`src/rtl/cordic_pkg.sv`:
```
// Shared definitions for the cordic arbiter slice: latency, op encoding,
// FSM state type and the debug view of the arbiter's internal state.
package cordic_pkg;

    localparam int CORDIC_LATENCY = 25;

    localparam logic OP_ROT = 1'b0;
    localparam logic OP_VEC = 1'b1;

    // Angles are Q2.30 fixed point, so pi/4 = 32'h3243f6a8.
    localparam logic [31:0] ANGLE_PI_4 = 32'h3243f6a8;

    typedef enum logic [1:0] {
        ST_IDLE  = 2'd0,
        ST_ISSUE = 2'd1,
        ST_BUSY  = 2'd2,
        ST_DONE  = 2'd3
    } cordic_state_t;

    typedef struct packed {
        cordic_state_t state;
        logic [2:0]    rr_ptr;
        logic [7:0]    cnt;
    } cordic_dbg_t;

endpackage

```
`src/rtl/rr_arbiter.sv`:
```
// Combinational round-robin pick: first set valid bit at or after ptr,
// searching circularly, returned as one-hot grant plus encoded index.
module rr_arbiter
    import cordic_pkg::*;
#(
    parameter int N_REQ = 4,
    parameter int ID_W  = 2
) (
    input  logic [N_REQ-1:0] valid,
    input  logic [ID_W-1:0]  ptr,
    output logic [N_REQ-1:0] grant,
    output logic [ID_W-1:0]  idx
);

    logic [ID_W:0] k;
    logic          found;

    always_comb begin
        grant = '0;
        idx   = '0;
        found = 1'b0;
        k     = '0;
        for (int i = 0; i < N_REQ; i++) begin
            k = (ID_W+1)'(ptr) + (ID_W+1)'(i);
            if (k >= (ID_W+1)'(N_REQ)) begin
                k = k - (ID_W+1)'(N_REQ);
            end
            if (!found && valid[k[ID_W-1:0]]) begin
                found               = 1'b1;
                grant[k[ID_W-1:0]]  = 1'b1;
                idx                 = k[ID_W-1:0];
            end
        end
    end

endmodule

```
`src/rtl/cordic_arbiter.sv`:
```
// Shares one cordic among N_REQ requesters: round-robin accept, one-cycle
// cordic start pulse, fixed iteration window, then a tagged response.
module cordic_arbiter
    import cordic_pkg::*;
#(
    parameter int N_REQ   = 4,
    parameter int ID_W    = 2,
    parameter int LATENCY = CORDIC_LATENCY
) (
    input  logic                  clk,
    input  logic                  reset,
    input  logic [N_REQ-1:0]      req_valid,
    output logic [N_REQ-1:0]      req_ready,
    input  logic [N_REQ-1:0]      req_op,
    input  logic [N_REQ-1:0]      req_x_signed,
    input  logic [N_REQ-1:0]      req_y_signed,
    input  logic [32*N_REQ-1:0]   req_x,
    input  logic [32*N_REQ-1:0]   req_y,
    output logic                  rsp_valid,
    input  logic                  rsp_ready,
    output logic [ID_W-1:0]       rsp_id,
    output logic [32:0]           rsp_xn,
    output logic [32:0]           rsp_yn,
    output logic [31:0]           rsp_ri,
    output logic                  cd_req,
    output logic                  cd_op,
    output logic                  cd_x_signed,
    output logic                  cd_y_signed,
    output logic [31:0]           cd_x,
    output logic [31:0]           cd_y,
    input  logic [32:0]           cd_xn,
    input  logic [32:0]           cd_yn,
    input  logic [31:0]           cd_ri,
    output cordic_dbg_t           dbg
);

    localparam int CNT_W = $clog2(LATENCY + 1);

    cordic_state_t    state, next_state;
    logic [ID_W-1:0]  rr_ptr, grant_idx, id_q;
    logic [N_REQ-1:0] grant;
    logic [CNT_W-1:0] cnt;
    logic             op_q, xs_q, ys_q;
    logic [31:0]      x_q, y_q;
    logic             any_valid;

    rr_arbiter #(.N_REQ(N_REQ), .ID_W(ID_W)) u_arb (
        .valid (req_valid),
        .ptr   (rr_ptr),
        .grant (grant),
        .idx   (grant_idx)
    );

    assign any_valid = |req_valid;

    // Handshakes: a transfer happens on any cycle where valid and ready are
    // both high; valid never waits on ready, and a requester holds valid and
    // its operands stable until it sees ready. The response side is the same.
    always_comb begin
        next_state = state;
        req_ready  = '0;
        cd_req     = 1'b0;
        rsp_valid  = 1'b0;
        case (state)
            ST_IDLE: begin
                if (any_valid) begin
                    req_ready  = grant;
                    next_state = ST_ISSUE;
                end
            end
            ST_ISSUE: begin
                cd_req     = 1'b1;
                next_state = ST_BUSY;
            end
            ST_BUSY: begin
                if (cnt == CNT_W'(1)) begin
                    next_state = ST_DONE;
                end
            end
            ST_DONE: begin
                rsp_valid = 1'b1;
                if (rsp_ready) begin
                    next_state = ST_IDLE;
                end
            end
            default: next_state = ST_IDLE;
        endcase
    end

    always_ff @(posedge clk) begin
        if (reset) begin
            state  <= ST_IDLE;
            rr_ptr <= '0;
            cnt    <= '0;
            op_q   <= 1'b0;
            xs_q   <= 1'b0;
            ys_q   <= 1'b0;
            x_q    <= '0;
            y_q    <= '0;
            id_q   <= '0;
        end else begin
            state <= next_state;
            case (state)
                ST_IDLE: begin
                    if (any_valid) begin
                        op_q   <= req_op[grant_idx];
                        xs_q   <= req_x_signed[grant_idx];
                        ys_q   <= req_y_signed[grant_idx];
                        x_q    <= req_x[{grant_idx, 5'd0} +: 32];
                        y_q    <= req_y[{grant_idx, 5'd0} +: 32];
                        id_q   <= grant_idx;
                        rr_ptr <= (grant_idx == ID_W'(N_REQ - 1)) ? '0 : grant_idx + 1'b1;
                    end
                end
                ST_ISSUE: cnt <= CNT_W'(LATENCY);
                ST_BUSY:  cnt <= cnt - 1'b1;
                default:  ;
            endcase
        end
    end

    // Operands stay driven from the latched copy for the whole window since
    // the cordic re-reads op on every iteration.
    assign cd_op       = op_q;
    assign cd_x_signed = xs_q;
    assign cd_y_signed = ys_q;
    assign cd_x        = x_q;
    assign cd_y        = y_q;

    assign rsp_id = id_q;
    assign rsp_xn = cd_xn;
    assign rsp_yn = cd_yn;
    assign rsp_ri = cd_ri;

    assign dbg.state  = state;
    assign dbg.rr_ptr = 3'(rr_ptr);
    assign dbg.cnt    = 8'(cnt);

endmodule

```
`config.mk`:
```
export PLATFORM = ihp-sg13g2
export DESIGN_NAME = cordic_arbiter
export DESIGN_NICKNAME = d
export VERILOG_FILES = /design/src/rtl/cordic_pkg.sv /design/src/rtl/rr_arbiter.sv /design/src/rtl/cordic_arbiter.sv
export SDC_FILE = /design/constraint.sdc
export NUM_CORES = 1
export LEC_CHECK = 0
export ABC_AREA = 0
export BUFFER_PORTS_ARGS = -buffer_cell sg13g2_buf_2
export CAP_MARGIN = 20
export CORE_MARGIN = 20
export CORE_UTILIZATION = 45
export DETAILED_ROUTE_END_ITERATION = 8
export GPL_ROUTABILITY_DRIVEN = 0
export GPL_TIMING_DRIVEN = 0
export PLACE_DENSITY = 0.89
export SLEW_MARGIN = 30
export SYNTH_ARGS = -nofsm -noshare
export SYNTH_HDL_FRONTEND = slang
export SYNTH_SLANG_ARGS = --single-unit
```
`constraint.sdc`:
```
create_clock -name clk -period 1.86 [get_ports clk]
set_clock_uncertainty 0.05 [all_clocks]
set_input_delay 0.186 -clock clk [delete_from_list [all_inputs] [get_ports clk]]
set_output_delay 0.186 -clock clk [all_outputs]
set_load 0.05 [all_outputs]
```
`ihp-sg13g2_excerpts/config.mk`:
```
# Some lines of ihp-sg13g2/config.mk
# The design's config.mk overrides what is set with ?=.
export DONT_USE_CELLS += \
sg13g2_lgcp_1 \
sg13g2_sighold \
sg13g2_slgcp_1 \
sg13g2_dfrbp_2
export IO_PLACER_V ?= Metal2
export IO_PLACER_H ?= Metal3
export CORE_MARGIN ?= 17.5
export PLACE_DENSITY ?= 0.65
export MIN_ROUTING_LAYER    ?= Metal2
export MAX_ROUTING_LAYER    ?= Metal5
```
`ihp-sg13g2_excerpts/tech.lef`:
```
# Some lines of ihp-sg13g2/lef/sg13g2_tech.lef
LAYER Metal1
  TYPE ROUTING ;
  DIRECTION HORIZONTAL ;
  PITCH 0.42 ;
  WIDTH 0.16 ;
END Metal1
LAYER Metal2
  TYPE ROUTING ;
  DIRECTION VERTICAL ;
  PITCH 0.48 ;
  WIDTH 0.20 ;
END Metal2
LAYER Metal3
  TYPE ROUTING ;
  DIRECTION HORIZONTAL ;
  PITCH 0.42 ;
  WIDTH 0.20 ;
END Metal3
LAYER Metal4
  TYPE ROUTING ;
  DIRECTION VERTICAL ;
  PITCH 0.48 ;
  WIDTH 0.20 ;
END Metal4
LAYER Metal5
  TYPE ROUTING ;
  DIRECTION HORIZONTAL ;
  PITCH 0.42 ;
  WIDTH 0.20 ;
END Metal5
# Some lines of ihp-sg13g2/lef/sg13g2_stdcell.lef
SITE CoreSite
  CLASS CORE ;
  SIZE 0.48 BY 3.78 ;
END CoreSite
```
`ihp-sg13g2_excerpts/setRC.tcl`:
```
# Some lines of ihp-sg13g2/setRC.tcl
# kohm/um and pF/um, for estimates until the routed wires are extracted.
set_layer_rc -layer Metal2 -resistance 2.53519E-03 -capacitance 1.69121E-04
set_layer_rc -layer Metal3 -resistance 1.54329E-03 -capacitance 1.82832E-04
set_layer_rc -layer Metal4 -resistance 6.31424E-04 -capacitance 1.66454E-04
set_layer_rc -layer Metal5 -resistance 6.84051E-04 -capacitance 8.57431E-05
set_wire_rc -signal -resistance 2.07259E-03 -capacitance 1.73072E-04
set_wire_rc -clock -resistance 2.48603E-03 -capacitance 1.44812E-04
```
`ihp-sg13g2_excerpts/cells.lib`:
```
/* Parts of the Liberty data used for synthesis and timing (excerpt, values as in the source).
   Cells: for some kinds of gate, the type with the most total area after synthesis of run 1. Some
   cells of the worst setup path after synthesis of run 1 are included. Some of that path's arcs
   have their delay table, with only the index points near the path's slews and loads. Where several
   tables fit an arc's edges, the slowest sets its delay; tables that set no delay on this path are
   left out. Further tables are examples, with their first few index points only. Other cells,
   attributes and tables are omitted. */
/* ihp-sg13g2/lib/sg13g2_stdcell_typ_1p20V_25C.lib */
library (sg13g2_stdcell_typ_1p20V_25C) {
  delay_model : table_lookup;
  capacitive_load_unit (1,pf);
  leakage_power_unit : "1pW";
  time_unit : "1ns";
  voltage_unit : "1V";
  input_threshold_pct_fall : 50;
  input_threshold_pct_rise : 50;
  nom_temperature : 25;
  nom_voltage : 1.2;
  output_threshold_pct_fall : 50;
  output_threshold_pct_rise : 50;
  slew_lower_threshold_pct_fall : 20;
  slew_lower_threshold_pct_rise : 20;
  slew_upper_threshold_pct_fall : 80;
  slew_upper_threshold_pct_rise : 80;
  operating_conditions (sg13g2_stdcell_typ_1p20V_25C) {
    process : 1;
    temperature : 25;
    voltage : 1.2;
  }
  lu_table_template (TIMING_DELAY_7x7ds1) {
    variable_1 : input_net_transition;
    variable_2 : total_output_net_capacitance;
  }
  power_lut_template (passive_POWER_7x1ds1) {
    variable_1 : input_transition_time;
  }
  cell (sg13g2_a22oi_1) {
    area : 10.8486;
    pin (Y) {
      direction : "output";
      function : "!((A1*A2)+(B1*B2))";
      timing () {
        related_pin : "B1";
        timing_sense : negative_unate;
        timing_type : combinational;
        when : "(A1 * !A2)";
        cell_rise (TIMING_DELAY_7x7ds1) {
          index_1 ("0.0186, 0.0966");
          index_2 ("0.001, 0.0234");
          values ( \
            "0.0570122, 0.189285", \
            "0.0875936, 0.225227" \
          );
        }
      }
    }
    pin (A1) {
      direction : "input";
      capacitance : 0.00310361;
      rise_capacitance : 0.00308057;
      fall_capacitance : 0.00312665;
    }
    pin (A2) {
      direction : "input";
      capacitance : 0.00309569;
      rise_capacitance : 0.00314706;
      fall_capacitance : 0.00304433;
    }
    pin (B1) {
      direction : "input";
      capacitance : 0.00303787;
      rise_capacitance : 0.00317505;
      fall_capacitance : 0.0029007;
    }
    pin (B2) {
      direction : "input";
      capacitance : 0.00301539;
      rise_capacitance : 0.00307879;
      fall_capacitance : 0.002952;
    }
  }
  cell (sg13g2_buf_1) {
    area : 7.2576;
    cell_leakage_power : 110.317;
    pin (X) {
      direction : "output";
      function : "A";
    }
    pin (A) {
      direction : "input";
      capacitance : 0.00226339;
      rise_capacitance : 0.00229273;
      fall_capacitance : 0.00223405;
    }
  }
  cell (sg13g2_buf_8) {
    area : 23.5872;
    pin (X) {
      direction : "output";
      function : "A";
      timing () {
        related_pin : "A";
        timing_sense : positive_unate;
        timing_type : combinational;
        cell_rise (TIMING_DELAY_7x7ds1) {
          index_1 ("0.174, 0.3294");
          index_2 ("0.001, 0.1872, 0.312");
          values ( \
            "0.118276, 0.194256, 0.23788", \
            "0.153844, 0.234287, 0.277558" \
          );
        }
      }
    }
    pin (A) {
      direction : "input";
      capacitance : 0.00856578;
      rise_capacitance : 0.00870885;
      fall_capacitance : 0.00842272;
    }
  }
  cell (sg13g2_dfrbpq_1) {
    area : 48.9888;
    cell_leakage_power : 510.516;
    pin (Q) {
      direction : "output";
      function : "IQ";
      timing () {
        related_pin : "CLK";
        timing_sense : non_unate;
        timing_type : rising_edge;
        cell_rise (TIMING_DELAY_7x7ds1) {
          index_1 ("0.0186, 0.0966");
          index_2 ("0.039, 0.0648");
          values ( \
            "0.264872, 0.336742", \
            "0.303134, 0.374646" \
          );
        }
      }
    }
    pin (CLK) {
      direction : "input";
      capacitance : 0.00276968;
      rise_capacitance : 0.00296935;
      fall_capacitance : 0.00253673;
      internal_power () {
        rise_power (passive_POWER_7x1ds1) {
          index_1 ("0.0186, 0.0966, 0.174");
          values ( \
            "0.0110468, 0.0106605, 0.0106869" \
          );
        }
      }
    }
    pin (D) {
      direction : "input";
      capacitance : 0.00141962;
      rise_capacitance : 0.00140953;
      fall_capacitance : 0.00142972;
    }
    pin (RESET_B) {
      direction : "input";
      capacitance : 0.00508666;
      rise_capacitance : 0.00509659;
      fall_capacitance : 0.00507838;
    }
    ff (IQ,IQN) {
      clear : "RESET_B'";
      clocked_on : "CLK";
      next_state : "D";
    }
  }
  cell (sg13g2_mux2_1) {
    area : 18.144;
    cell_leakage_power : 246.339;
    pin (X) {
      direction : "output";
      function : "(!S*A0)+(S*A1)";
      timing () {
        related_pin : "S";
        timing_sense : negative_unate;
        timing_type : combinational;
        when : "(A0 * !A1)";
        cell_fall (TIMING_DELAY_7x7ds1) {
          index_1 ("0.0186, 0.0966");
          index_2 ("0.001, 0.0234, 0.039");
          values ( \
            "0.138607, 0.204684, 0.240811", \
            "0.171992, 0.237997, 0.274246" \
          );
        }
      }
    }
    pin (A0) {
      direction : "input";
      capacitance : 0.00278055;
      rise_capacitance : 0.00282301;
      fall_capacitance : 0.00273808;
    }
    pin (A1) {
      direction : "input";
      capacitance : 0.00288461;
      rise_capacitance : 0.0029269;
      fall_capacitance : 0.00284232;
    }
    pin (S) {
      direction : "input";
      capacitance : 0.00505031;
      rise_capacitance : 0.00509659;
      fall_capacitance : 0.00500403;
    }
  }
  cell (sg13g2_nor2_1) {
    area : 7.2576;
    pin (Y) {
      direction : "output";
      function : "!(A+B)";
      timing () {
        related_pin : "A";
        timing_sense : negative_unate;
        timing_type : combinational;
        cell_rise (TIMING_DELAY_7x7ds1) {
          index_1 ("0.0186, 0.0966");
          index_2 ("0.039, 0.0648");
          values ( \
            "0.262696, 0.410879", \
            "0.294121, 0.442904" \
          );
        }
      }
    }
    pin (A) {
      direction : "input";
      capacitance : 0.00304068;
      rise_capacitance : 0.00301218;
      fall_capacitance : 0.00306918;
    }
    pin (B) {
      direction : "input";
      capacitance : 0.00291906;
      rise_capacitance : 0.00299277;
      fall_capacitance : 0.00284534;
    }
  }
}
```
After elaboration in Yosys (flattened, before gate mapping)
Cells that the tools add are included.

Input bits: 373. Bits in registers: 78. Output and inout port bits: 186.

Magnitude comparators: 13. Reductions and logical operators: 15. Eq/ne operators: 8. $add $sub $neg: 9. Bitwise logic cells: 3. Shifts and indexed selects: 2. Mux-type cells: 47.

Operators by type and width (count): indexed part select 128 x 8 -> 32 bit (2); two-way mux 2 bit (12); two-way mux 4 bit (6); two-way mux 1 bit (16); less-than comparator 2 x 3 -> 1 bit, second input constant (5); binary-select mux 1 bit (select 2 bit) (7); bitwise OR 4 bit (3); one-hot mux 5 bit (2 select lines) (1); greater-or-equal comparator 3 bit, second input constant (3); demux 1 bit (select 2 bit) (4); greater-or-equal comparator 2 x 1 -> 1 bit, second input constant (4); one-hot mux 2 bit (4 select lines) (1); subtractor 2 x 1 -> 2 bit, second input constant (4); logical AND 1 bit (7); adder 2 x 2 -> 3 bit, second input constant (2); == test 2 bit, second input constant (3); inequality test 2 bit, second input constant (3); == test 5 x 1 -> 1 bit, second input constant (1); subtractor 5 x 1 -> 5 bit, second input constant (1); OR reduction 4 bit (1); adder 2 x 1 -> 3 bit, second input constant (1); greater-or-equal comparator 2 x 3 -> 1 bit, second input constant (1); zero test 1 bit (3); AND reduction 3 bit (1); other kinds (5) (5).

Longest topological paths before layout
Gate-level depths: netlist of run 1.

Depth after elaboration: 16. Mapped depth: 11. Mapped depth without buffers: 6.

Modules after synthesis
A second synthesis of run 1 with hierarchy kept.

Cell total of the unflattened synthesis: 589. Area, all modules: 10385.6 um^2.

By module, submodules not included: cordic_arbiter (cells each 555, instances 1, area each 10077.1 um^2); rr_arbiter (cells each 34, instances 1, area each 308.4 um^2).

Worst setup path before layout of run 1
Ideal clock, no wire load.

Path type: register to output. Start point: register rr_ptr[1]. End point: output port req_ready[3]. Buffers on the path: 4. Required time: 1624 ps. Slack: 230 ps. Cell stages (with the launch flop): 9. Arrival time: 1394 ps. Cell sequence: dfrbpq_1 -> buf_8 -> mux2_1 -> a22oi_1 -> nand2b_2 -> buf_8 -> buf_4 -> buf_4 -> nor2_1.

Word-level cells in the longest chain between the ends: 16. Elaborated cells on any way between the ends: 61. Those cells by class: 7 x add/sub; 12 x order compare; 29 x mux; 3 x bitwise; 10 x reduce/logical.

Ends and longest elaborated chain: start: declaration (line cordic_arbiter.sv:40) `logic [ID_W-1:0] rr_ptr, grant_idx, id_q;`; start signal: assignment (line cordic_arbiter.sv:112) `rr_ptr <= (grant_idx == ID_W'(N_REQ - 1)) ? '0 : grant_idx + 1'b1;`; branches (longest 13 deep; another with adder 2 x 1 -> 3 bit); two-way mux 4 bit * (line rr_arbiter.sv:28) `if (!found && valid[k[ID_W-1:0]]) begin`; two-way mux 4 bit * (line cordic_arbiter.sv:66) `if (any_valid) begin`; two-way mux 4 bit * (line cordic_arbiter.sv:64) `case (state)`; end: declaration (line cordic_arbiter.sv:13) `output logic [N_REQ-1:0] req_ready,`.

Mark *: on every way between the ends. The select of a mux whose other input is x is not followed.

Final worst setup path of run 1
Ends and elaborated chain as after synthesis.

The excerpt's cells in the synthesized netlist of run 1
Instances and area: dfrbpq_1 (count 78, total area 3821.1 um^2); mux2_1 (count 129, total area 2340.6 um^2); buf_1 (count 110, total area 798.3 um^2); nor2_1 (count 80, total area 580.6 um^2); a22oi_1 (count 42, total area 455.6 um^2); buf_8 (count 15, total area 353.8 um^2); types not in the excerpt (25) (count 236, total area 2289.8 um^2); all cells (count 690, total area 10639.9 um^2).

Slew, load and delay along the worst setup path after synthesis of run 1
Ideal clock, no wire load.

Path type: register to output. Clock arrival at the launching flip-flop: 0.0000 ns.

Arcs: dfrbpq_1 (pins CLK to Q, edge in and out rise to rise, slew at the input 0.0000 ns, load capacitance 0.0587 pF, arc delay 0.3107 ns); buf_8 (pins A to X, edge in and out rise to rise, slew at the input 0.2446 ns, load capacitance 0.0268 pF, arc delay 0.1452 ns); mux2_1 (pins S to X, edge in and out rise to fall, slew at the input 0.0372 ns, load capacitance 0.0029 pF, arc delay 0.1522 ns); a22oi_1 (pins B1 to Y, edge in and out fall to rise, slew at the input 0.0350 ns, load capacitance 0.0057 pF, arc delay 0.0915 ns); nand2b_2 (pins B to Y, edge in and out rise to fall, slew at the input 0.0906 ns, load capacitance 0.0084 pF, arc delay 0.0664 ns); buf_8 (pins A to X, edge in and out fall to fall, slew at the input 0.0502 ns, load capacitance 0.0429 pF, arc delay 0.0930 ns); buf_4 (pins A to X, edge in and out fall to fall, slew at the input 0.0324 ns, load capacitance 0.0486 pF, arc delay 0.1022 ns); buf_4 (pins A to X, edge in and out fall to fall, slew at the input 0.0513 ns, load capacitance 0.0307 pF, arc delay 0.0988 ns); nor2_1 (pins A to Y, edge in and out fall to rise, slew at the input 0.0389 ns, load capacitance 0.0500 pF, arc delay 0.3341 ns).

Arrival time: 1.3941 ns. Required time: 1.6240 ns. Slack: 0.2299 ns.

==> impl_metrics.ini, run 1 <==
[die]
die_x_um = 194
die_h_um = 194
fp-row-count = 39
die-area_um2 = 37600
io_pins = 559
coreArea_um2 = 22600
n_tap_cell = 0
start_util = 0.470

[routing]
wl_metal3_um = 19100
wl_metal2_um = 22000
antenna_left = 0
wl_um = 42300
wire_per_inst_um = 32.9
num_vias = 6728
via_per_inst = 5.23
drc_errors = 0
wl_metal4_um = 1130
drtIter0Drc = 359
first_pass_iters = 5

[final_layout]
utilization = 0.729
area_growth_pct = 55.2
layout-drive-gt1-share = 0.420
n_antenna_cell = 0
multiInputGateArea_um2 = 5080
nFillCells = 994
finalNetCount = 1659
regArea_um2 = 3820

[timing]
hold_viol_final = 0
rsz0062_at_grt = no
postLayoutSetupSlackWorst_ps = 90.5
finalSetupViolations = 0
worstMarginPinSlew_ps = 318
maxSlewViolCount = 0
drv_fanout = 1
fin_crit_ps = 1770
slew-limit-headroom = 0.873
fin_crit_sh = 0.951
max_freq_mhz = 565

[worst_setup_path]
rrSetupSlack_ps = 150
cp.required_ps = 1620
end_kind = output port
max_stage_delay_ps = 190
cp_slowest_cell = dfrbpq_2
cp_common_cell = buf_8
cp_max_fo = 8
path_class = reg2out
crit_chain = buf_8 -> mux2_1 -> a22oi_1 -> nand2b_2 -> buf_8 -> buf_4 -> buf_8 -> buf_4 -> buf_4 -> nor2_2 -> buf_8
start_kind = flop
arrival_ps = 1530

[global_route]
grt-ovfl-total = 0
track_usage = 0.143
grt_max_degree = 17
grt_pass1_wl_um = 57400
antenna_found_initial = 0
grt_pass1_vias = 7083

[cts]
cts.sinks = 78
cts_root_buffer = buf_8
numCtsBuffers = 17
path_clk_slew_ps = 30
htreeDepth = 4
clk_latency_ps = 300
cts_tree = built
clockBufferDepth = 2

[worst_hold_path]
hp-class = in2reg

[place]
portBuffers = 451
pre_cts_ws_ps = -452
place.detailed.hpwl_um = 37300

[power]
power_mw = 7.41
power_density_nw_per_um2 = 449
p_leak_nw = 542
ir_drop_v = 0.00982

[logic_synthesis]
synth_area_leaders = dfrbpq_1 (36%), mux2_1 (22%), buf_1 (7.5%)
ys_seq_area_frac = 0.359
synth_top_cell_by_area = dfrbpq_1
synth.most_common_cell = mux2_1
synth_top_area_share = 0.359
ys.flop_type = dfrbpq_1
ys_warn_count = 1
yosysUniqueCellTypes = 31
ys_ff_latch = 78
avgSynthCellArea_um2 = 15.4
synth_common_cells = mux2_1 (129), buf_1 (110), nand2_1 (85)
netlist_instances = 690
syn_area_um2 = 10600

[run_status]
violations = fanout limit
status = finished with violations

[run]
maxCapViolCount = 0
-- cell type report --
| cell class | instances | area share |
|---|---|---|
| clock buffers | 17 | 0.0454 |
| clock inverters | 2 | 0.000659 |
| multi-input cells | 444 | 0.308 |
| plain buffers | 155 | 0.101 |
| inverters | 11 | 0.00363 |
| tie cells | 82 | 0.0360 |
| repair buffers | 497 | 0.274 |
| flip-flops and latches | 78 | 0.231 |
-- metrics by stage --
step | area, um2 | instances | hold WS, ps | setup TNS (ps)
global route | 16500 | 1286 | 26.5 | 0
floorplan | 11200 | 770 | 265 | 0
CTS | 16400 | 1283 | 17.6 | 0
global placement | 15300 | 1221 | 236 | 0
detailed placement | 15600 | 1263 | 250 | -8710
finish | 16500 | 1286 | 39.5 | 0
-- cell usage in the layout, fill, tap and decap left out, drive strengths merged, types with 2 or more instances in the layout --
cell and count:
buf 669, mux2 129, nand2 85, nor2 83, tiehi 78, dfrbpq 78, a22oi 42, nor4 23
a21oi 22, o21ai 21, inv 13, nand2b 11, nor3 7, nor2b 6, tielo 4, and2 3
and3 2, a21o 2, nand3 2, a221oi 2, nand3b 2
-- kinds of logic (layout without fill, tap and decap cells) --
group	count (synthesis)	count (layout)	synth area share
flops	78	78	0.359
simple gates	226	226	0.173
other cells	2	82	0.00136
compound gates	89	89	0.0846
buf+inv	166	682	0.162
mux	129	129	0.220
-- layer usage --
metal,vias up,track usage,share of wire
Metal4,4,0.00263,0.027
Metal5,-,0,0.00057
Metal1,3436,-,-
Metal2,3093,0.344,0.52
Metal3,195,0.238,0.45
-- worst paths after layout --
kind | from | end | depth (start not counted)
max | rr_ptr[1]$_SDFFE_PP0P_ | req_ready[3] | 11
max reg2reg | state[0]$_SDFFE_PP0P_ | cd_x[22]$_SDFFE_PP0P_ | 13
min | rsp_ready | state[1]$_SDFFE_PP0P_ | 3
min reg2reg | cd_x[29]$_SDFFE_PP0P_ | cd_x[29]$_SDFFE_PP0P_ | 2
-- power breakdown --
part           switching [mW]  internal (mW)
logic                    1.62           1.15
clock network           0.543           1.29
registers               0.120           2.68
total                    2.28           5.13
-- timing repair --
| action | 4_1_cts | 5_1_grt |
|---|---|---|
| resized for setup | 21 | 11 |
| setup buffers | 1 | 3 |
| pin swaps | 1 | 2 |
| setup endpoints to repair | 34 | 29 |
| hold buffers | 0 | 0 |
-- flip-flops by register name, summed over array words and instances, names as in the netlist --
signal	flops
cd_x	32
cd_y	32
cnt	5
rr_ptr	2
rsp_id	2
state	2
cd_op	1
cd_x_signed	1
cd_y_signed	1
-- critical path, delay by kind of cell, from the launching register on --
family                 cells  cell delay (ps)
AND/OR/NAND/NOR            2              140
AO/OA/AOI/OAI              1              100
multiplexers               1              160
buffers and inverters      7              640
flip-flops                 1              190
No activity file was read; power rests on OpenSTA's default activity.
==> inputs of run 2 (changes only) <==
Settings changed: CORE_ASPECT_RATIO from default to 1.25, HOLD_SLACK_MARGIN from default to 0.08.
==> run 2 against run 1 <==
  * The flow still finishes with violations (fanout limit)
  * First-iteration DRC count up 11%
  * Maximum frequency fell by 0.56%
  * Largest power group unchanged
  * Non-clock buffer count rose by 11
  * Flip-flop and latch count is the same
  * Via count up 3.3%
==> impl_metrics.ini, run 2 (synthesized netlist as in run 1, its figures left out) <==
[power]
p_comb_frac = 0.376
power.internal_mw = 5.14
p_sw_frac = 0.308
netSwitchingPower_mw = 2.28
ir_drop_v = 0.00568
p_seq_frac = 0.377
power_mw = 7.42
p_leak_nw = 540
power_density_nw_per_um2 = 444
pwr-share-clk = 0.248

[routing]
num_vias = 6951
drc_errors = 0
wl_um = 42900
antenna_left = 0
wl_metal4_um = 1820
via_per_inst = 5.36
wl_metal2_um = 22200
first_pass_iters = 4
wl_metal3_um = 18900
wire_per_inst_um = 33.1
drtIter0Drc = 400

[die]
die-area_um2 = 37600
io_pins = 559
die_h_um = 212
die_x_um = 178
start_util = 0.466
fp-row-count = 44
n_tap_cell = 0
coreArea_um2 = 22800

[timing]
fin_crit_sh = 0.957
postLayoutSetupSlackWorst_ps = 80.6
rsz0062_at_grt = no
holdWs_ps = 105
worstMarginPinSlew_ps = 296
hold_viol_final = 0
fin_crit_ps = 1780
drv_fanout = 1
max_freq_mhz = 562
setup_tns_ps = 0
slew-limit-headroom = 0.882
finalSetupViolations = 0
maxSlewViolCount = 0

[global_route]
grt-ovfl-total = 0
grt_pass1_vias = 7066
antenna_found_initial = 0
track_usage = 0.145
grt_pass1_wl_um = 58400
grt_max_degree = 17

[cts]
clockBufferDepth = 2
cts_tree = built
cts_root_buffer = buf_8
clk_latency_ps = 290
numCtsBuffers = 17
path_clk_slew_ps = 30
htreeDepth = 4
cts.sinks = 78

[final_layout]
stdcell_count = 1297
layout_commonest_cell = buf_2
finalNetCount = 1670
layout-drive-gt1-share = 0.416
n_antenna_cell = 0
area_growth_pct = 56.9
fin_area_um2 = 16700
utilization = 0.731
layout_common_cells = buf_2 (472), buf_1 (135), mux2_1 (129)

[place]
place.detailed.hpwl_um = 37100
dpl_cell_area_um2 = 15600
portBuffers = 451
pre_cts_ws_ps = -404
dpl.cell_count = 1263

[worst_setup_path]
r2r-start = rr_ptr[1]$_SDFFE_PP0P_
cp_slowest_cell = dfrbpq_2
critPathBufInv = 7
critPathCapture = req_ready[3]
cp_max_fo = 8
cp_common_cell = buf_8
path_class = reg2out
crit_chain = buf_8 -> mux2_1 -> a22oi_1 -> nand2b_2 -> buf_8 -> buf_4 -> buf_8 -> buf_4 -> buf_4 -> nor2_2 -> buf_8
rr_endpoint = cd_x[7]$_SDFFE_PP0P_
crit_path_start = rr_ptr[1]$_SDFFE_PP0P_
arrival_ps = 1540
worst_path_dominant_cell_family = buffers and inverters
start_kind = flop
cp.depth = 11
rr_worst_depth = 12
cp.required_ps = 1620
max_stage_delay_ps = 190
rrSetupSlack_ps = 80
end_kind = output port

[run]
maxCapViolCount = 0

[worst_hold_path]
hp-class = in2reg

[run_status]
violations = fanout limit
status = finished with violations
==> run 2: cell count changes in the layout (fill, tap and decap cells not counted) <==
cell,delta
dlygate4sd3_1,+13
buf_2,+3
buf_4,-3
buf_1,-2
==> run 2: worst min-delay path by stage <==
stage / from / end / slack, ps / cells after the start
floorplan: rsp_ready / state[1]$_SDFFE_PP0P_ / 260 / 2
global placement: rsp_id[1]$_SDFFE_PP0P_ / rsp_id[1]$_SDFFE_PP0P_ / 240 / 2
detailed placement: cd_x[1]$_SDFFE_PP0P_ / cd_x[1]$_SDFFE_PP0P_ / 250 / 2
CTS: req_x[116] / cd_x[20]$_SDFFE_PP0P_ / 80 / 3
global route: req_x[66] / cd_x[2]$_SDFFE_PP0P_ / 80 / 4
finish: req_x_signed[2] / cd_x_signed$_SDFFE_PP0P_ / 110 / 4
==> run 2: repair_timing <==
action                                  4_1_cts  5_1_grt
hold buffers                                  4        9
endpoints found under the setup margin       33       33
setup buffers                                 2        0
resized for setup                            16       13
gates cloned                                  0        0
endpoints found under the hold margin         4        5
pin swaps                                     1        1
==> run 2: tightest hold or removal path, delay by kind of cell <==
kind / cells / cell delay (ps)
buf+inv: 1 / 50
simple gates: 2 / 80
mux: 1 / 80
==> run 2: metal layers <==
| layer | vias up | GRT usage | share of wire |
|---|---|---|---|
| Metal5 | - | 0 | 0 |
| Metal4 | 0 | 0.00526 | 0.042 |
| Metal3 | 274 | 0.226 | 0.44 |
| Metal2 | 3226 | 0.365 | 0.52 |
| Metal1 | 3451 | - | - |
==> run 2: final cells by class <==
type / count / area (um2)
plain buffers: 155 / 1670
clock buffers: 17 / 749
clock inverters: 2 / 10.9
fillers: 1024 / 6140
inverters: 11 / 59.9
multi-input cells: 444 / 5080
flip-flops and latches: 78 / 3820
tie cells: 82 / 595
repair buffers: 508 / 4710
==> run 2: power by group through the flow <==
stage / logic (mW) / registers, mW / clock network (mW)
detailed placement: 2.71 / 2.81 / 0
CTS: 2.75 / 2.79 / 1.86
floorplan: 1.34 / 3.29 / 0
finish: 2.79 / 2.80 / 1.84
global route: 2.95 / 2.82 / 1.93
global placement: 2.60 / 2.80 / 0
==> inputs of run 3 (changes only) <==
Settings changed: CORE_UTILIZATION 45 to 46, CTS_BUF_LIST from default to sg13g2_buf_4 sg13g2_buf_8, PLACE_DENSITY 0.89 to 0.9.
==> run 3 against run 2 <==
  * The flow still finishes with violations (fanout limit)
  * Worst hold slack gained 18 ps
  * Utilization shrank 1.7 points
  * Sequential share of layout area grew 0.80 points
  * Critical path depth is the same
  * Worst setup slack gained 24 ps
  * Clock power shrank 40%
  * Clock-buffer cell count is the same
  * Register-to-register slack gained 60 ps
  * Final cell count shrank 1.0%
  * Maximum frequency grew 1.4%
  * Largest cell class unchanged
==> impl_metrics.ini, run 3 (synthesized netlist as in run 1, its figures left out) <==
[run_status]
status = finished with violations
violations = fanout limit

[timing]
slew-limit-headroom = 0.870
postLayoutSetupSlackWorst_ps = 105
fin_crit_ps = 1760
drv_fanout = 1
fin_crit_sh = 0.944
hold_viol_final = 0
holdWs_ps = 123
max_freq_mhz = 570
worstMarginPinSlew_ps = 327
maxSlewViolCount = 0
finalSetupViolations = 0

[global_route]
grt-ovfl-total = 0
grt_pass1_vias = 6892
grt_max_degree = 17
grt_pass1_wl_um = 57800
track_usage = 0.145
antenna_found_initial = 0

[routing]
wl_metal3_um = 18100
wl_um = 41500
wl_metal4_um = 1530
num_vias = 6836
drc_errors = 0
via_per_inst = 5.32
wl_metal2_um = 21900
wire_per_inst_um = 32.4
drtIter0Drc = 458
first_pass_iters = 6
antenna_left = 0

[worst_setup_path]
cp.required_ps = 1620
start_kind = flop
max_stage_delay_ps = 200
cp_max_fo = 8
path_class = reg2out
cp_slowest_cell = dfrbpq_1
crit_chain = buf_8 -> mux2_1 -> a22oi_1 -> nand2b_2 -> buf_8 -> buf_4 -> buf_8 -> buf_4 -> buf_4 -> nor2_2 -> buf_8
critPathBufInv = 7
cp_common_cell = buf_8
arrival_ps = 1520
worst_path_dominant_cell_family = buffers and inverters
end_kind = output port

[place]
place.detailed.hpwl_um = 36800
dpl.cell_count = 1263
dpl_cell_area_um2 = 15600
portBuffers = 451
pre_cts_ws_ps = -392

[final_layout]
fin_area_um2 = 16100
n_antenna_cell = 0
finalNetCount = 1657
stdcell_count = 1284
nFillCells = 1085
layout-drive-gt1-share = 0.420
area_growth_pct = 51.6
layout_common_cells = buf_2 (473), buf_1 (135), mux2_1 (129)
utilization = 0.714
layout_commonest_cell = buf_2

[die]
die_x_um = 176
start_util = 0.471
die-area_um2 = 37000
fp-row-count = 44
io_pins = 559
n_tap_cell = 0
coreArea_um2 = 22600
die_h_um = 210

[power]
power_density_nw_per_um2 = 413
p_leak_nw = 538
ir_drop_v = 0.00475

[cts]
clockBufferDepth = 2
path_clk_slew_ps = 30
cts.sinks = 78
cts_tree = built
htreeDepth = 4
numCtsBuffers = 17
cts_root_buffer = buf_8
clk_latency_ps = 230

[run]
maxCapViolCount = 0

[worst_hold_path]
hp-class = in2reg
## run 3: worst paths after layout
path / endpoint / from / slack [ps] / cells past startpoint
max reg2reg: cd_x[8]$_SDFFE_PP0P_ / state[0]$_SDFFE_PP0P_ / 140 / 13
min: state[1]$_SDFFE_PP0P_ / rsp_ready / 120 / 3
max: req_ready[3] / rr_ptr[1]$_SDFFE_PP0P_ / 100 / 11
min reg2reg: rsp_id[1]$_SDFFE_PP0P_ / rsp_id[1]$_SDFFE_PP0P_ / 250 / 2
## run 3: routing by layer
layer,global-route usage,share of wire,vias up
Metal2,0.375,0.53,3200
Metal5,0,0,-
Metal3,0.220,0.44,215
Metal1,-,-,3421
Metal4,0.00218,0.037,0
## run 3: area by class of cell
class                           instances  area, um2  area share
Clock inverter                          2       10.9    0.000675
Sequential cell                        78       3820       0.237
Clock buffer                           17        401      0.0249
Buffer                                155       1670       0.103
Tie cell                               82        595      0.0369
Multi-Input combinational cell        444       5080       0.315
Timing Repair Buffer                  495       4490       0.278
Inverter                               11       59.9     0.00371
## run 3: power by group
group | switching, mW | total [mW] | internal (mW)
Sequential | 0.116 | 2.80 | 2.68
Clock | 0.446 | 1.11 | 0.667
Combinational | 1.60 | 2.75 | 1.15
Total | 2.16 | 6.66 | 4.49
## run 3: what timing repair did
action	4_1_cts	5_1_grt
endpoints found under the hold margin	0	0
hold buffers	0	0
setup endpoints to repair	40	36
resized for setup	14	13
setup buffers	2	0
pin swaps	1	0
## run 3: tightest hold or removal path: cells and delay by family
| family | cells | cell delay, ps |
|---|---|---|
| buffers and inverters | 1 | 60 |
| AND/OR/NAND/NOR | 2 | 120 |
## run 3: through the flow
| step | power, mW | TNS (ps) |
|---|---|---|
| 3_3_place_gp | 5.39 | 0 |
| 6_report | 6.66 | 0 |
| 3_5_place_dp | 5.52 | -8830 |
| 4_1_cts | 6.65 | 0 |
| 5_1_grt | 6.90 | -11.0 |
| 2_1_floorplan | 4.62 | 0 |
